File: src/rtl/nco_pkg.sv
// nco_pkg: shared constants and FSM state type for the NCO sweep controller
package nco_pkg;
  localparam int CW_WIDTH = 32;
  localparam int MODE_CONT = 0;
  localparam int MODE_TRI = 1;
  typedef enum logic [1:0] {IDLE, LAUNCH, DWELL, DONE} state_t;
endpackage

File: src/rtl/nco_sweep_step.sv
// nco_sweep_step: clamped step of a control word toward a target, never wrapping
// ports: control/step/target words in, dir (1 = up) in; next word and at_target out
module nco_sweep_step #(
  parameter int CW_WIDTH = 32
) (
  input  logic [CW_WIDTH-1:0] control,
  input  logic [CW_WIDTH-1:0] step,
  input  logic [CW_WIDTH-1:0] target,
  input  logic                dir,
  output logic [CW_WIDTH-1:0] next,
  output logic                at_target
);
  logic [CW_WIDTH:0] sum, diff;
  logic              past_up, past_dn;
  assign sum = {1'b0, control} + {1'b0, step};
  assign diff = {1'b0, control} - {1'b0, step};
  // a zero step means "jump straight to target"; diff[CW_WIDTH] flags a borrow
  assign past_up = step == '0 || sum > {1'b0, target};
  assign past_dn = step == '0 || diff[CW_WIDTH] || diff[CW_WIDTH-1:0] < target;
  assign next = dir ? (past_up ? target : sum[CW_WIDTH-1:0])
                    : (past_dn ? target : diff[CW_WIDTH-1:0]);
  assign at_target = control == target;
endmodule

File: src/rtl/nco_sweep_ctrl.sv
// nco_sweep_ctrl: sweeps the NCO frequency word from start_word to stop_word
// ports: clk/reset; start/abort and sweep settings in; control word, nco_reset pulse,
//        busy and done pulse out, all registered
module nco_sweep_ctrl #(
  parameter int CW_WIDTH = nco_pkg::CW_WIDTH,
  parameter int DWELL_WIDTH = 16
) (
  input  logic                   clk,
  input  logic                   reset,
  input  logic                   start,
  input  logic                   abort,
  input  logic [CW_WIDTH-1:0]    start_word,
  input  logic [CW_WIDTH-1:0]    stop_word,
  input  logic [CW_WIDTH-1:0]    step_word,
  input  logic [DWELL_WIDTH-1:0] dwell,
  input  logic [1:0]             mode,
  output logic [CW_WIDTH-1:0]    control,
  output logic                   nco_reset,
  output logic                   busy,
  output logic                   done
);
  import nco_pkg::*;
  state_t                 state_q, state_d;
  logic [CW_WIDTH-1:0]    control_q, control_d, start_q, start_d, stop_q, stop_d;
  logic [CW_WIDTH-1:0]    step_q, step_d, tgt_q, tgt_d, nxt, bnc_nxt;
  logic [DWELL_WIDTH-1:0] cnt_q, cnt_d, dwell_q, dwell_d;
  logic [1:0]             mode_q, mode_d;
  logic                   nco_reset_q, nco_reset_d, busy_q, busy_d, done_q, done_d;
  logic                   dir_q, dir_d, ret_q, ret_d, at_tgt, bounce;
  nco_sweep_step #(.CW_WIDTH(CW_WIDTH)) u_step (
    .control(control_q), .step(step_q), .target(tgt_q), .dir(dir_q),
    .next(nxt), .at_target(at_tgt)
  );
  // step toward the opposite end, used when a triangle sweep bounces
  nco_sweep_step #(.CW_WIDTH(CW_WIDTH)) u_bounce (
    .control(control_q), .step(step_q), .target(ret_q ? stop_q : start_q), .dir(~dir_q),
    .next(bnc_nxt), .at_target()
  );
  // a degenerate triangle (start == stop) has no outbound leg to bounce from
  assign bounce = mode_q[MODE_TRI] && ((!ret_q && start_q != stop_q) || mode_q[MODE_CONT]);
  always_comb begin
    state_d = state_q;
    control_d = control_q;
    start_d = start_q;
    stop_d = stop_q;
    step_d = step_q;
    tgt_d = tgt_q;
    cnt_d = cnt_q;
    dwell_d = dwell_q;
    mode_d = mode_q;
    dir_d = dir_q;
    ret_d = ret_q;
    busy_d = busy_q;
    nco_reset_d = 1'b0;
    done_d = 1'b0;
    if (state_q == IDLE) begin
      if (start) begin
        start_d = start_word;
        stop_d = stop_word;
        step_d = step_word;
        dwell_d = dwell;
        mode_d = mode;
        tgt_d = stop_word;
        dir_d = stop_word >= start_word;
        ret_d = 1'b0;
        state_d = LAUNCH;
      end
    end else if (abort) begin
      state_d = IDLE;
      busy_d = 1'b0;
    end else if (state_q == LAUNCH) begin
      control_d = start_q;
      nco_reset_d = 1'b1;
      busy_d = 1'b1;
      cnt_d = dwell_q;
      state_d = DWELL;
    end else if (state_q == DWELL) begin
      if (cnt_q != '0) cnt_d = cnt_q - DWELL_WIDTH'(1);
      else if (!at_tgt) begin
        control_d = nxt;
        cnt_d = dwell_q;
      end else if (bounce) begin
        tgt_d = ret_q ? stop_q : start_q;
        dir_d = ~dir_q;
        ret_d = ~ret_q;
        control_d = bnc_nxt;
        cnt_d = dwell_q;
      end else if (mode_q == 2'b01) begin
        control_d = start_q;
        cnt_d = dwell_q;
      end else begin
        state_d = DONE;
        busy_d = 1'b0;
        done_d = 1'b1;
      end
    end else state_d = IDLE;
  end
  always_ff @(posedge clk) begin
    if (reset) begin
      state_q <= IDLE;
      control_q <= '0;
      start_q <= '0;
      stop_q <= '0;
      step_q <= '0;
      tgt_q <= '0;
      cnt_q <= '0;
      dwell_q <= '0;
      mode_q <= '0;
      dir_q <= 1'b0;
      ret_q <= 1'b0;
      busy_q <= 1'b0;
      nco_reset_q <= 1'b0;
      done_q <= 1'b0;
    end else begin
      state_q <= state_d;
      control_q <= control_d;
      start_q <= start_d;
      stop_q <= stop_d;
      step_q <= step_d;
      tgt_q <= tgt_d;
      cnt_q <= cnt_d;
      dwell_q <= dwell_d;
      mode_q <= mode_d;
      dir_q <= dir_d;
      ret_q <= ret_d;
      busy_q <= busy_d;
      nco_reset_q <= nco_reset_d;
      done_q <= done_d;
    end
  end
  assign control = control_q;
  assign nco_reset = nco_reset_q;
  assign busy = busy_q;
  assign done = done_q;
endmodule

File: config.mk
export PLATFORM = ihp-sg13g2
export DESIGN_NAME = nco_sweep_ctrl
export DESIGN_NICKNAME = d
export VERILOG_FILES = /design/src/rtl/nco_pkg.sv /design/src/rtl/nco_sweep_step.sv /design/src/rtl/nco_sweep_ctrl.sv
export SDC_FILE = /design/constraint.sdc
export NUM_CORES = 1
export LEC_CHECK = 0
export BUFFER_PORTS_ARGS = -buffer_cell sg13g2_buf_2
export CAP_MARGIN = 20
export CELL_PAD_IN_SITES_DETAIL_PLACEMENT = 1
export CELL_PAD_IN_SITES_GLOBAL_PLACEMENT = 1
export CORE_MARGIN = 20
export CORE_UTILIZATION = 49
export CTS_BUF_LIST = sg13g2_buf_8 sg13g2_buf_16
export CTS_CLUSTER_SIZE = 7
export DETAILED_ROUTE_END_ITERATION = 8
export PLACE_DENSITY = 0.82
export REMOVE_ABC_BUFFERS = 1
export SLEW_MARGIN = 20
export SYNTH_ARGS = -nofsm -noshare
export SYNTH_HDL_FRONTEND = slang
export SYNTH_SLANG_ARGS = --single-unit
export TNS_END_PERCENT = 10
File: constraint.sdc
create_clock -name clk -period 3.9 [get_ports clk]
set_clock_uncertainty 0.2 [all_clocks]
set_input_delay 0.78 -clock clk [delete_from_list [all_inputs] [get_ports clk]]
set_output_delay 0.78 -clock clk [all_outputs]
set_load 0.01 [all_outputs]
==> implementation parameters, run 1 <==
Parameter                              Value

Power
  Ratio of total power to cell area    258.4 mW/mm^2
  Internal power    7.366 mW
  Sequential group share of total power    26.4%
  Share of total power in the clock network    18.7%
  Leak    2147 nW
  Net switching power    4.943 mW
  Worst vdd ir    0.006932 V
  Overall power consumption    12.31 mW
  Switching portion of total power    40.15%
  Combinational power share    54.9%

Clock network
  H-tree lvl count    3
  Clock Sinks    201
  Clk buf depth    3
  Clock latency of the later-clocked register in the worst-skew pair    0.28 ns
  # hold bufs at CTS    0
  Root buffer selected by CTS    sg13g2_buf_16
  TritonCTS clock tree    built
  Clock Pin Slew Worst Setup and Hold Paths    0.03 ns
  Number of buffers created by CTS    38

Synthesis
  Seq/Total Area, Yosys    23.10%
  Flip-flop and latch count after synthesis    201
  Syn Area/Cell    12.09 um^2
  Count of distinct cell types in the synthesized netlist    41
  Number of synthesis warnings    1
  Cell count after synthesis    3,525
  Primary FF master, synth    sg13g2_dfrbpq_1
  Netlist Area Pre-Place    0.04263 mm^2

Placement
  Number of cells after detailed placement    3,850
  IO buf count    152
  Pre-CTS worst setup slack    -0.2277 ns
  Total half-perimeter wirelength after legalization and detailed placement    114,700 um
  Final estimated routing congestion in global placement    0.6315

Floorplanning
  Area of the core region    0.08578 mm^2
  Io pins    153
  Die span in x    335.0 um
  Well-tap cell count    0
  Initial Util    49.70%
  Y dimension of the die    335.0 um
  Die area    0.1122 mm^2
  Site row count    77

Worst setup path
  Capturing element type of the critical path    flip-flop
  Cell count of the worst reg-to-reg path    24
  Largest stage delay, worst path    0.25 ns
  Critical path arrival    3.92 ns
  Crit path required time    3.84 ns
  Type of the worst setup path    reg2reg
  Reg-to-Reg End    control[10]$_SDFFE_PP0P_
  Startpoint of the most critical register-to-register path    step_q[9]$_SDFFE_PP0P_
  Highest fanout seen on the critical path    7
  Cell chain of the critical path    buf_8 > buf_1 > and2_1 > a221oi_1 > or3_1 > a221oi_1 > buf_2 > a221oi_1 > nor3_2 > xnor2_1 > buf_1 > xnor2_1 > nor4_2 > nand4_1 > nor4_2 > a21o_1 > a22oi_1 > o21ai_1 > buf_8 > buf_2 > mux2_1 > mux2_1 > a21o_1 > a21o_1
  Reg-to-reg setup timing slack    -0.08 ns
  Worst setup SP type    flip-flop
  Cell with the biggest individual delay on the critical path    sg13g2_xnor2_1

Timing
  Pin slew with the least headroom to its limit    0.5808 ns
  Portion of the clock cycle consumed by the worst path in the final layout    102.0%
  Final Hold Viols    0
  Unrepaired setup endpoints after global routing    yes
  Pins over their fanout limit    0
  Setup TNS    -0.2168 ns
  Final worst setup slack    -0.07966 ns
  Minimum clock period    3.980 ns
  Maximum achievable frequency    251.3 MHz
  Final count of pins violating max slew    0
  Slew margin rel.    76.84%
  Final setup violation count    10

Layout
  Most common cell after layout, fill and taps aside    sg13g2_nand2_1
  Footprint of the flip-flops and latches    0.009894 mm^2
  Number of fill cells    6,559
  Final Net Count    4,115
  Inserted Diodes    0
  Commonest cells after routing, fill and taps aside    sg13g2_nand2_1 (456), sg13g2_buf_1 (440), sg13g2_a21oi_1 (341)
  Area taken by multi-input logic gates    0.02783 mm^2
  Fraction of layout instances using a drive strength above 1    10.98%
  Post-route non-filler standard cell count    3,999
  Layout overhead on the synthesized area    11.76%

Run status
  Status    complete, but fails checks
  Failing checks    setup timing

Route
  Metal4 wire len    13,040 um
  WL per Instance    35.63 um
  Metal3 wirelength from detailed routing    63,200 um
  DR vias/cell    7.118
  Final wirelength    142,500 um
  Remaining DRCs    0
  Via count    28,460
  Post-route antenna net violation count    0
  First-iteration detailed-routing DRC count    2,595
  Metal2 wire length    65,060 um
  Router iterations before antenna repair    5

Hold path
  Worst Min Path Start    dwell_q[6]$_SDFFE_PP0P_
  Worst-case hold path end point    dwell_q[6]$_SDFFE_PP0P_
  Path type of the worst min-delay path    reg2reg
  Depth of the worst hold-timing path    2

Global route
  Antenna violations before repair    1
  Overall Global Routing Usage    15.77%
  Total overflow reported by the global router    0
  Maximum number of pins on one net before global-route repair    9
  Vias in the first global route    27,150
  First-pass GRT wire length    205,800 um

Flow run
  Number of maximum-capacitance violations    0
==> worst max-delay path by stage <==
| stage | slack, ns | to | depth (start not counted) | start |
|---|---|---|---|---|
| 3_5_place_dp | -0.23 | control[15]$_SDFFE_PP0P_ | 22 | control[4]$_SDFFE_PP0P_ |
| 6_report | -0.08 | control[10]$_SDFFE_PP0P_ | 24 | step_q[9]$_SDFFE_PP0P_ |
| 2_1_floorplan | -1.05 | control[10]$_SDFFE_PP0P_ | 18 | control[9]$_SDFFE_PP0P_ |
| 4_1_cts | 0.001 | control[15]$_SDFFE_PP0P_ | 23 | step_q[10]$_SDFFE_PP0P_ |
| 3_3_place_gp | -0.17 | control[15]$_SDFFE_PP0P_ | 22 | control[4]$_SDFFE_PP0P_ |
| 5_1_grt | -0.19 | control[10]$_SDFFE_PP0P_ | 24 | step_q[9]$_SDFFE_PP0P_ |
==> worst max-delay path, delay by kind of cell (launching register included) <==
kind / cells / cell delay, ns
AOI/OAI and AO/OA: 8 / 1.13
and+or+nand+nor: 6 / 1.00
buffers and inverters: 6 / 0.71
xor gates and xnor gates: 2 / 0.33
muxes: 2 / 0.28
DFF: 1 / 0.20
==> sequential cells by signal (all words and copies together), names as in the netlist, 16 cells and up <==
signal / cells
step_q: 32
tgt_q: 32
start_q: 32
stop_q: 32
dwell_q: 16
control: 32
cnt_q: 16
==> Yosys cell counts (all sizes together) (31+ instances only) <==
cell / count / area, um^2
nand2b: 86 / 791.1
nor3: 136 / 1314
or2: 45 / 408.2
and2: 69 / 626.0
inv: 110 / 598.8
xnor2: 155 / 2250
nor4: 65 / 762.0
buf: 478 / 4659
o21ai: 256 / 2322
nor2b: 74 / 675.0
mux2: 116 / 2107
nand3: 105 / 952.6
a21o: 97 / 1236
a22oi: 61 / 661.8
xor2: 31 / 450.0
nand2: 465 / 3389
nand4: 73 / 794.7
nor2: 315 / 2315
dfrbpq: 201 / 9847
a21oi: 360 / 3309
a221oi: 136 / 1974
==> per-stage QoR <==
| stage | hold WS [ns] | utilization (%) | area (um^2) |
|---|---|---|---|
| 6_report | 0.09658 | 55.55 | 47650 |
| 5_1_grt | 0.1148 | 55.55 | 47650 |
| 4_1_cts | 0.1010 | 54.24 | 46530 |
| 3_5_place_dp | 0.09244 | 51.73 | 44380 |
| 3_3_place_gp | 0.08667 | 51.73 | 44380 |
| 2_1_floorplan | 0.06520 | - | 39430 |
==> cells by family (layout without fill, tap and decap cells) <==
logic type | count (synthesis) | in the layout | share of synthesized area, %
AND/OR/NAND/NOR | 1523 | 1523 | 30.99
AO/OA/AOI/OAI | 910 | 910 | 22.29
buffers and inverters | 588 | 862 | 12.33
flip-flops | 201 | 201 | 23.10
XOR/XNOR | 186 | 186 | 6.333
multiplexers | 116 | 116 | 4.941
other | 1 | 201 | 0.01702
==> final cells by class <==
cell class	instances	area share, %
clock buffer	41	3.903
clock inverter	1	0.01523
inverter	110	1.260
multi-input combinational	2735	58.40
sequential	201	20.76
tie	201	3.062
timing repair buffer	710	12.59
==> power groups by stage <==
stage	logic, mW	registers [mW]	clock network, mW
final	6.76	3.25	2.30
after detailed placement	6.06	3.25	0
after global routing	7.17	3.27	2.38
after CTS	6.20	3.23	2.30
after floorplan	3.88	3.24	0
after global placement	5.80	3.24	0
==> repair_timing <==
item / in CTS / in global routing
setup buffers: 17 / 91
setup endpoints to repair: 32 / 50
gates cloned: 0 / 0
gates resized for setup: 31 / 112
pin swaps: 17 / 98
==> layer usage <==
| layer | GRT usage (%) | share of wire, % | vias to the layer above |
|---|---|---|---|
| Metal5 | 0.2433 | 0.83 | - |
| Metal4 | 1.449 | 9.2 | 107 |
| Metal3 | 25.49 | 44 | 1725 |
| Metal2 | 37.16 | 46 | 13620 |
| Metal1 | - | - | 13010 |
No activity file was read; power rests on OpenSTA's default activity.
==> run 2, diff against run 1 <==
CORE_MARGIN = default   (was 20)
==> implementation parameters, run 2 (same netlist as run 1, synthesis figures left out) <==
Parameter                              Value

Run status
  Status    complete, but fails checks
  Failing checks    setup timing

Floorplanning
  Site row count    77 (unchanged)
  Die span in x    330.0 um (-1.5%)
  Area of the core region    0.08564 mm^2 (-0.16%)
  Well-tap cell count    0 (unchanged)
  Io pins    153 (unchanged)
  Y dimension of the die    330.0 um (-1.5%)
  Initial Util    49.78% (+0.081 points)
  Die area    0.1089 mm^2 (-3.0%)

Worst setup path
  Critical path arrival    3.86 ns (-0.06 ns)
  Capturing element type of the critical path    flip-flop
  Crit path required time    3.82 ns (-0.02 ns)
  Largest stage delay, worst path    0.26 ns (about the same)
  Highest fanout seen on the critical path    7 (unchanged)
  Cell family contributing the most delay on the critical path    compound AO/OA/AOI/OAI gates
  Count of buffer and inverter cells on the critical path    7 (+1)
  Worst setup SP type    flip-flop
  Library cell appearing most often on the critical path    sg13g2_a221oi_1
  Cell with the biggest individual delay on the critical path    sg13g2_a221oi_1
  Reg-to-reg setup timing slack    -0.04 ns (+0.04 ns)
  Type of the worst setup path    reg2reg

Timing
  Portion of the clock cycle consumed by the worst path in the final layout    100.9% (-1.1 points)
  Unrepaired setup endpoints after global routing    yes
  Pins over their fanout limit    0 (unchanged)
  Final setup violation count    15 (+5)
  Pin slew with the least headroom to its limit    0.5867 ns (+0.005862 ns)
  Setup TNS    -0.2445 ns (-0.02771 ns)
  Maximum achievable frequency    254.0 MHz (+1.1%)
  Slew margin rel.    76.60% (-0.23 points)
  Final worst setup slack    -0.03684 ns (+0.04282 ns)
  Minimum clock period    3.937 ns (-0.04282 ns)
  Final count of pins violating max slew    0 (unchanged)
  Final Hold Viols    0 (unchanged)

Clock network
  Clock Sinks    201 (unchanged)
  Number of buffers created by CTS    38 (unchanged)
  Clock latency of the later-clocked register in the worst-skew pair    0.28 ns (about the same)
  Root buffer selected by CTS    sg13g2_buf_16
  Clk buf depth    3 (unchanged)
  TritonCTS clock tree    built
  Clock Pin Slew Worst Setup and Hold Paths    0.02 ns (about the same)
  H-tree lvl count    3 (unchanged)

Route
  Remaining DRCs    0 (unchanged)
  Final wirelength    143,300 um (+0.58%)
  Via count    28,420 (-0.17%)
  WL per Instance    35.30 um (-0.93%)
  Router iterations before antenna repair    6 (+1)
  First-iteration detailed-routing DRC count    2,577 (-0.69%)
  DR vias/cell    6.999 (-1.7%)
  Post-route antenna net violation count    0 (unchanged)

Placement
  Post-detailed-placement cell area    0.04473 mm^2 (+0.79%)
  Final estimated routing congestion in global placement    0.5907 (-6.5%)
  IO buf count    152 (unchanged)
  Pre-CTS worst setup slack    -0.1943 ns (+0.03332 ns)
  Total half-perimeter wirelength after legalization and detailed placement    115,100 um (+0.27%)

Flow run
  Number of maximum-capacitance violations    0 (unchanged)

Layout
  Summed area of non-filler cells in the final layout    0.04841 mm^2 (+1.6%)
  Most common cell after layout, fill and taps aside    sg13g2_buf_1
  Layout overhead on the synthesized area    13.54%
  Fraction of layout instances using a drive strength above 1    11.67% (+0.70 points)
  Final Net Count    4,176 (+1.5%)
  Commonest cells after routing, fill and taps aside    sg13g2_buf_1 (472), sg13g2_nand2_1 (453), sg13g2_a21oi_1 (339)
  Number of fill cells    6,509 (-0.76%)
  Inserted Diodes    0 (unchanged)

Global route
  Antenna violations before repair    0 (-1)
  Maximum number of pins on one net before global-route repair    9 (unchanged)
  Vias in the first global route    27,520 (+1.4%)
  Total overflow reported by the global router    0 (unchanged)
  Overall Global Routing Usage    16.37% (+0.60 points)
  First-pass GRT wire length    206,800 um (+0.50%)

Power
  Ratio of total power to cell area    260.4 mW/mm^2 (+0.78%)
  Worst vdd ir    0.02019 V (+190%)
  Overall power consumption    12.60 mW (+2.4%)
  Leak    2087 nW (-2.8%)

Hold path
  Path type of the worst min-delay path    reg2reg
[run 2: cell types whose count changed in the layout (fill, tap and decap cells not counted), moves of 7 or more]
cell	before	now
sg13g2_buf_8	16	26
sg13g2_buf_4	23	16
sg13g2_buf_2	231	253
sg13g2_buf_1	440	472
[run 2: stage by stage]
stage,cells,hold slack (ns),util (%)
2_1_floorplan,3247,0.06520,-
3_5_place_dp,3882,0.08917,52.23
4_1_cts,3960,0.09718,54.90
3_3_place_gp,3882,0.08598,52.23
5_1_grt,4060,0.1118,56.52
6_report,4060,0.09714,56.52
[run 2: worst min-delay path, cell delays in order (launching register included)]
cell and delay (ns):
sg13g2_dfrbpq_1 0.17, sg13g2_nand2_1 0.03, sg13g2_a21oi_1 0.05
[run 2: path summary, 6_finish.rpt]
path	from	end	cells after the start
max	control[2]$_SDFFE_PP0P_	control[6]$_SDFFE_PP0P_	25
min	dwell_q[10]$_SDFFE_PP0P_	dwell_q[10]$_SDFFE_PP0P_	2
max reg2reg	control[2]$_SDFFE_PP0P_	control[6]$_SDFFE_PP0P_	25
min reg2reg	dwell_q[10]$_SDFFE_PP0P_	dwell_q[10]$_SDFFE_PP0P_	2
[run 2: layer usage]
metal	track usage, %	wire (um)
Metal3	26.64	63830
Metal5	0	718
Metal4	2.423	13180
Metal2	37.57	65580
[run 2: cell type report]
| class | instances | area, um^2 | area share, % |
|---|---|---|---|
| multi-input cells | 2735 | 27830 | 57.49 |
| tie cells | 201 | 1459 | 3.013 |
| clock inverters | 1 | 7.258 | 0.01499 |
| repair buffers | 771 | 6748 | 13.94 |
| clock buffers | 41 | 1860 | 3.842 |
| flip-flops and latches | 201 | 9901 | 20.45 |
| inverters | 110 | 602.4 | 1.244 |
[run 2: what timing repair did]
action,in CTS,in global routing
hold buffers,0,0
resized for setup,33,143
setup endpoints to repair,32,54
setup buffers,36,103
pin swaps,35,121
[run 2: where the power goes]
group / internal (mW) / total, mW / switching (mW)
clock: 1.53 / 2.31 / 0.776
sequential: 3.04 / 3.25 / 0.213
combinational: 2.97 / 7.04 / 4.08
total: 7.54 / 12.6 / 5.07
==> run 3, diff against run 2 <==
BUFFER_PORTS_ARGS = default   (was -buffer_cell sg13g2_buf_2)
CORE_UTILIZATION = 51   (was 49)
DONT_BUFFER_PORTS = 1   (was default)
==> implementation parameters, run 3 (same netlist as run 1, synthesis figures left out) <==
Parameter                              Value

Floorplanning
  Io pins    153 (unchanged)
  Site row count    76 (-1.3%)
  Well-tap cell count    0 (unchanged)
  Initial Util    51.44% (+1.7 points)
  Die span in x    324.1 um (-1.8%)
  Y dimension of the die    324.1 um (-1.8%)
  Area of the core region    0.08287 mm^2 (-3.2%)
  Die area    0.1051 mm^2 (-3.5%)

Power
  Leak    2040 nW (-2.3%)
  Ratio of total power to cell area    266.2 mW/mm^2 (+2.2%)
  Worst vdd ir    0.006404 V (-68%)

Route
  Metal2 wire length    62,210 um (-5.1%)
  First-iteration detailed-routing DRC count    2,585 (+0.31%)
  Post-route antenna net violation count    0 (unchanged)
  Via count    27,430 (-3.5%)
  Final wirelength    137,100 um (-4.3%)
  Metal4 wire len    12,130 um (-7.9%)
  DR vias/cell    7.161 (+2.3%)
  WL per Instance    35.81 um (+1.4%)
  Router iterations before antenna repair    5 (-1)
  Metal3 wirelength from detailed routing    62,140 um (-2.6%)
  Remaining DRCs    0 (unchanged)

Worst setup path
  Highest fanout seen on the critical path    6 (-1)
  Reg-to-reg setup timing slack    -0.13 ns (-0.09 ns)
  Crit path required time    3.83 ns (about the same)
  Capturing element type of the critical path    flip-flop
  Library cell appearing most often on the critical path    sg13g2_a221oi_1
  Worst setup SP type    flip-flop
  Largest stage delay, worst path    0.29 ns (+0.03 ns)
  Type of the worst setup path    reg2reg
  Cell with the biggest individual delay on the critical path    sg13g2_a221oi_1
  Critical path arrival    3.96 ns (+0.10 ns)
  Cell chain of the critical path    a22oi_1 > a221oi_1 > buf_1 > nand2_2 > nor4_2 > a21o_2 > buf_1 > a221oi_1 > nor4_2 > nor2_2 > xnor2_1 > a221oi_1 > nand3_1 > o21ai_1 > a22oi_1 > o21ai_1 > buf_2 > buf_1 > buf_8 > mux2_1 > a22oi_1 > a21o_1 > a221oi_1

Layout
  Summed area of non-filler cells in the final layout    0.04618 mm^2 (-4.6%)
  Most common cell after layout, fill and taps aside    sg13g2_nand2_1
  Footprint of the flip-flops and latches    0.009887 mm^2 (-0.15%)
  Layout overhead on the synthesized area    8.307%
  Area taken by multi-input logic gates    0.02772 mm^2 (-0.40%)
  Final Net Count    3,946 (-5.5%)
  Number of fill cells    6,360 (-2.3%)
  Inserted Diodes    0 (unchanged)
  Commonest cells after routing, fill and taps aside    sg13g2_nand2_1 (456), sg13g2_buf_1 (433), sg13g2_a21oi_1 (347)
  Fraction of layout instances using a drive strength above 1    6.762% (-4.9 points)

Global route
  Total overflow reported by the global router    0 (unchanged)
  Maximum number of pins on one net before global-route repair    188 (+179)
  First-pass GRT wire length    200,500 um (-3.1%)
  Overall Global Routing Usage    16.27% (-0.096 points)
  Antenna violations before repair    0 (unchanged)
  Vias in the first global route    26,350 (-4.3%)

Clock network
  Clock Sinks    201 (unchanged)
  Clock Pin Slew Worst Setup and Hold Paths    0.03 ns (about the same)
  Clock latency of the later-clocked register in the worst-skew pair    0.28 ns (about the same)
  Clk buf depth    3 (unchanged)
  H-tree lvl count    3 (unchanged)
  Number of buffers created by CTS    38 (unchanged)
  TritonCTS clock tree    built
  Root buffer selected by CTS    sg13g2_buf_16

Timing
  Pins over their fanout limit    0 (unchanged)
  Final setup violation count    29 (+14)
  Slew margin rel.    77.60% (+1.0 points)
  Worst hold margin    0.09713 ns (-0.00001350 ns)
  Portion of the clock cycle consumed by the worst path in the final layout    103.2% (+2.3 points)
  Maximum achievable frequency    248.4 MHz (-2.2%)
  Minimum clock period    4.026 ns (+0.08871 ns)
  Pin slew with the least headroom to its limit    0.5617 ns (-0.02499 ns)
  Unrepaired setup endpoints after global routing    yes
  Setup TNS    -1.865 ns (-1.621 ns)
  Final Hold Viols    0 (unchanged)
  Final worst setup slack    -0.1256 ns (-0.08871 ns)
  Final count of pins violating max slew    0 (unchanged)

Run status
  Status    complete, but fails checks
  Failing checks    setup timing

Hold path
  Path type of the worst min-delay path    reg2reg

Flow run
  Number of maximum-capacitance violations    0 (unchanged)

Placement
  IO buf count    0 (-100%)
  Final estimated routing congestion in global placement    0.5923 (+0.27%)
  Post-detailed-placement cell area    0.04312 mm^2 (-3.6%)
  Total half-perimeter wirelength after legalization and detailed placement    110,000 um (-4.4%)
## run 3: cell count changes in the layout (fill, tap and decap cells not counted), moves of 3 or more
cell | before | now
sg13g2_a21oi_1 | 339 | 347
sg13g2_a21oi_2 | 21 | 13
sg13g2_buf_1 | 472 | 433
sg13g2_buf_2 | 253 | 71
sg13g2_buf_8 | 26 | 18
sg13g2_dfrbpq_1 | 171 | 179
sg13g2_dfrbpq_2 | 30 | 22
sg13g2_nand2_1 | 453 | 456
sg13g2_nand2_2 | 12 | 9
sg13g2_nor3_1 | 121 | 118
sg13g2_nor3_2 | 15 | 18
sg13g2_nor4_1 | 49 | 56
sg13g2_nor4_2 | 16 | 9
## run 3: worst paths after layout
kind / startpoint / endpoint / cells after the start
setup reg to reg: control[10]$_SDFFE_PP0P_ / control[30]$_SDFFE_PP0P_ / 23
hold / removal: dwell_q[15]$_SDFFE_PP0P_ / dwell_q[15]$_SDFFE_PP0P_ / 2
setup / recovery: control[10]$_SDFFE_PP0P_ / control[30]$_SDFFE_PP0P_ / 23
hold reg to reg: dwell_q[15]$_SDFFE_PP0P_ / dwell_q[15]$_SDFFE_PP0P_ / 2
## run 3: repair_timing
action                     4_1_cts  5_1_grt
setup buffers                   23       64
hold buffers                     0        0
pin swaps                       39       85
gates resized for setup         35       88
hold endpoints to repair         0        0
setup endpoints to repair       32       42
## run 3: per-layer routing
metal / track usage, % / part of all wire (%) / vias to the layer above
Metal1: - / - / 12700
Metal5: 0.02263 / 0.48 / -
Metal3: 26.72 / 45 / 1611
Metal4: 1.371 / 8.8 / 64
Metal2: 38.16 / 45 / 13060
## run 3: worst max-delay path: cells and delay by family (launching register included)
| kind | cells | cell delay (ns) |
|---|---|---|
| buffers and inverters | 5 | 0.55 |
| DFF | 1 | 0.26 |
| xor gates and xnor gates | 1 | 0.16 |
| and+or+nand+nor | 5 | 0.78 |
| muxes | 1 | 0.16 |
| AOI/OAI and AO/OA | 11 | 1.77 |
## run 3: layout make-up
cell class                 instances  share of cell area [%]
clock buffer                      41                   4.028
clock inverter                     1                 0.01572
inverter                         110                   1.305
multi-input combinational       2735                   60.03
sequential                       201                   21.41
tie                              201                   3.159
timing repair buffer             541                   10.05
## run 3: metrics by stage
step	std cells	total power [mW]	setup slack, ns	util, %
2_1_floorplan	3247	7.112	-1.053	-
3_3_place_gp	3703	9.013	-0.005229	52.03
3_5_place_dp	3703	9.286	-0.2298	52.03
4_1_cts	3768	11.71	-0.01912	54.63
5_1_grt	3830	12.79	-0.2895	55.72
6_report	3830	12.29	-0.1256	55.72
## run 3: where the power goes
group | switching [mW] | internal [mW] | total, mW
Clock | 0.780 | 1.53 | 2.31
Combinational | 3.92 | 2.81 | 6.73
Sequential | 0.214 | 3.04 | 3.25
Total | 4.91 | 7.38 | 12.3
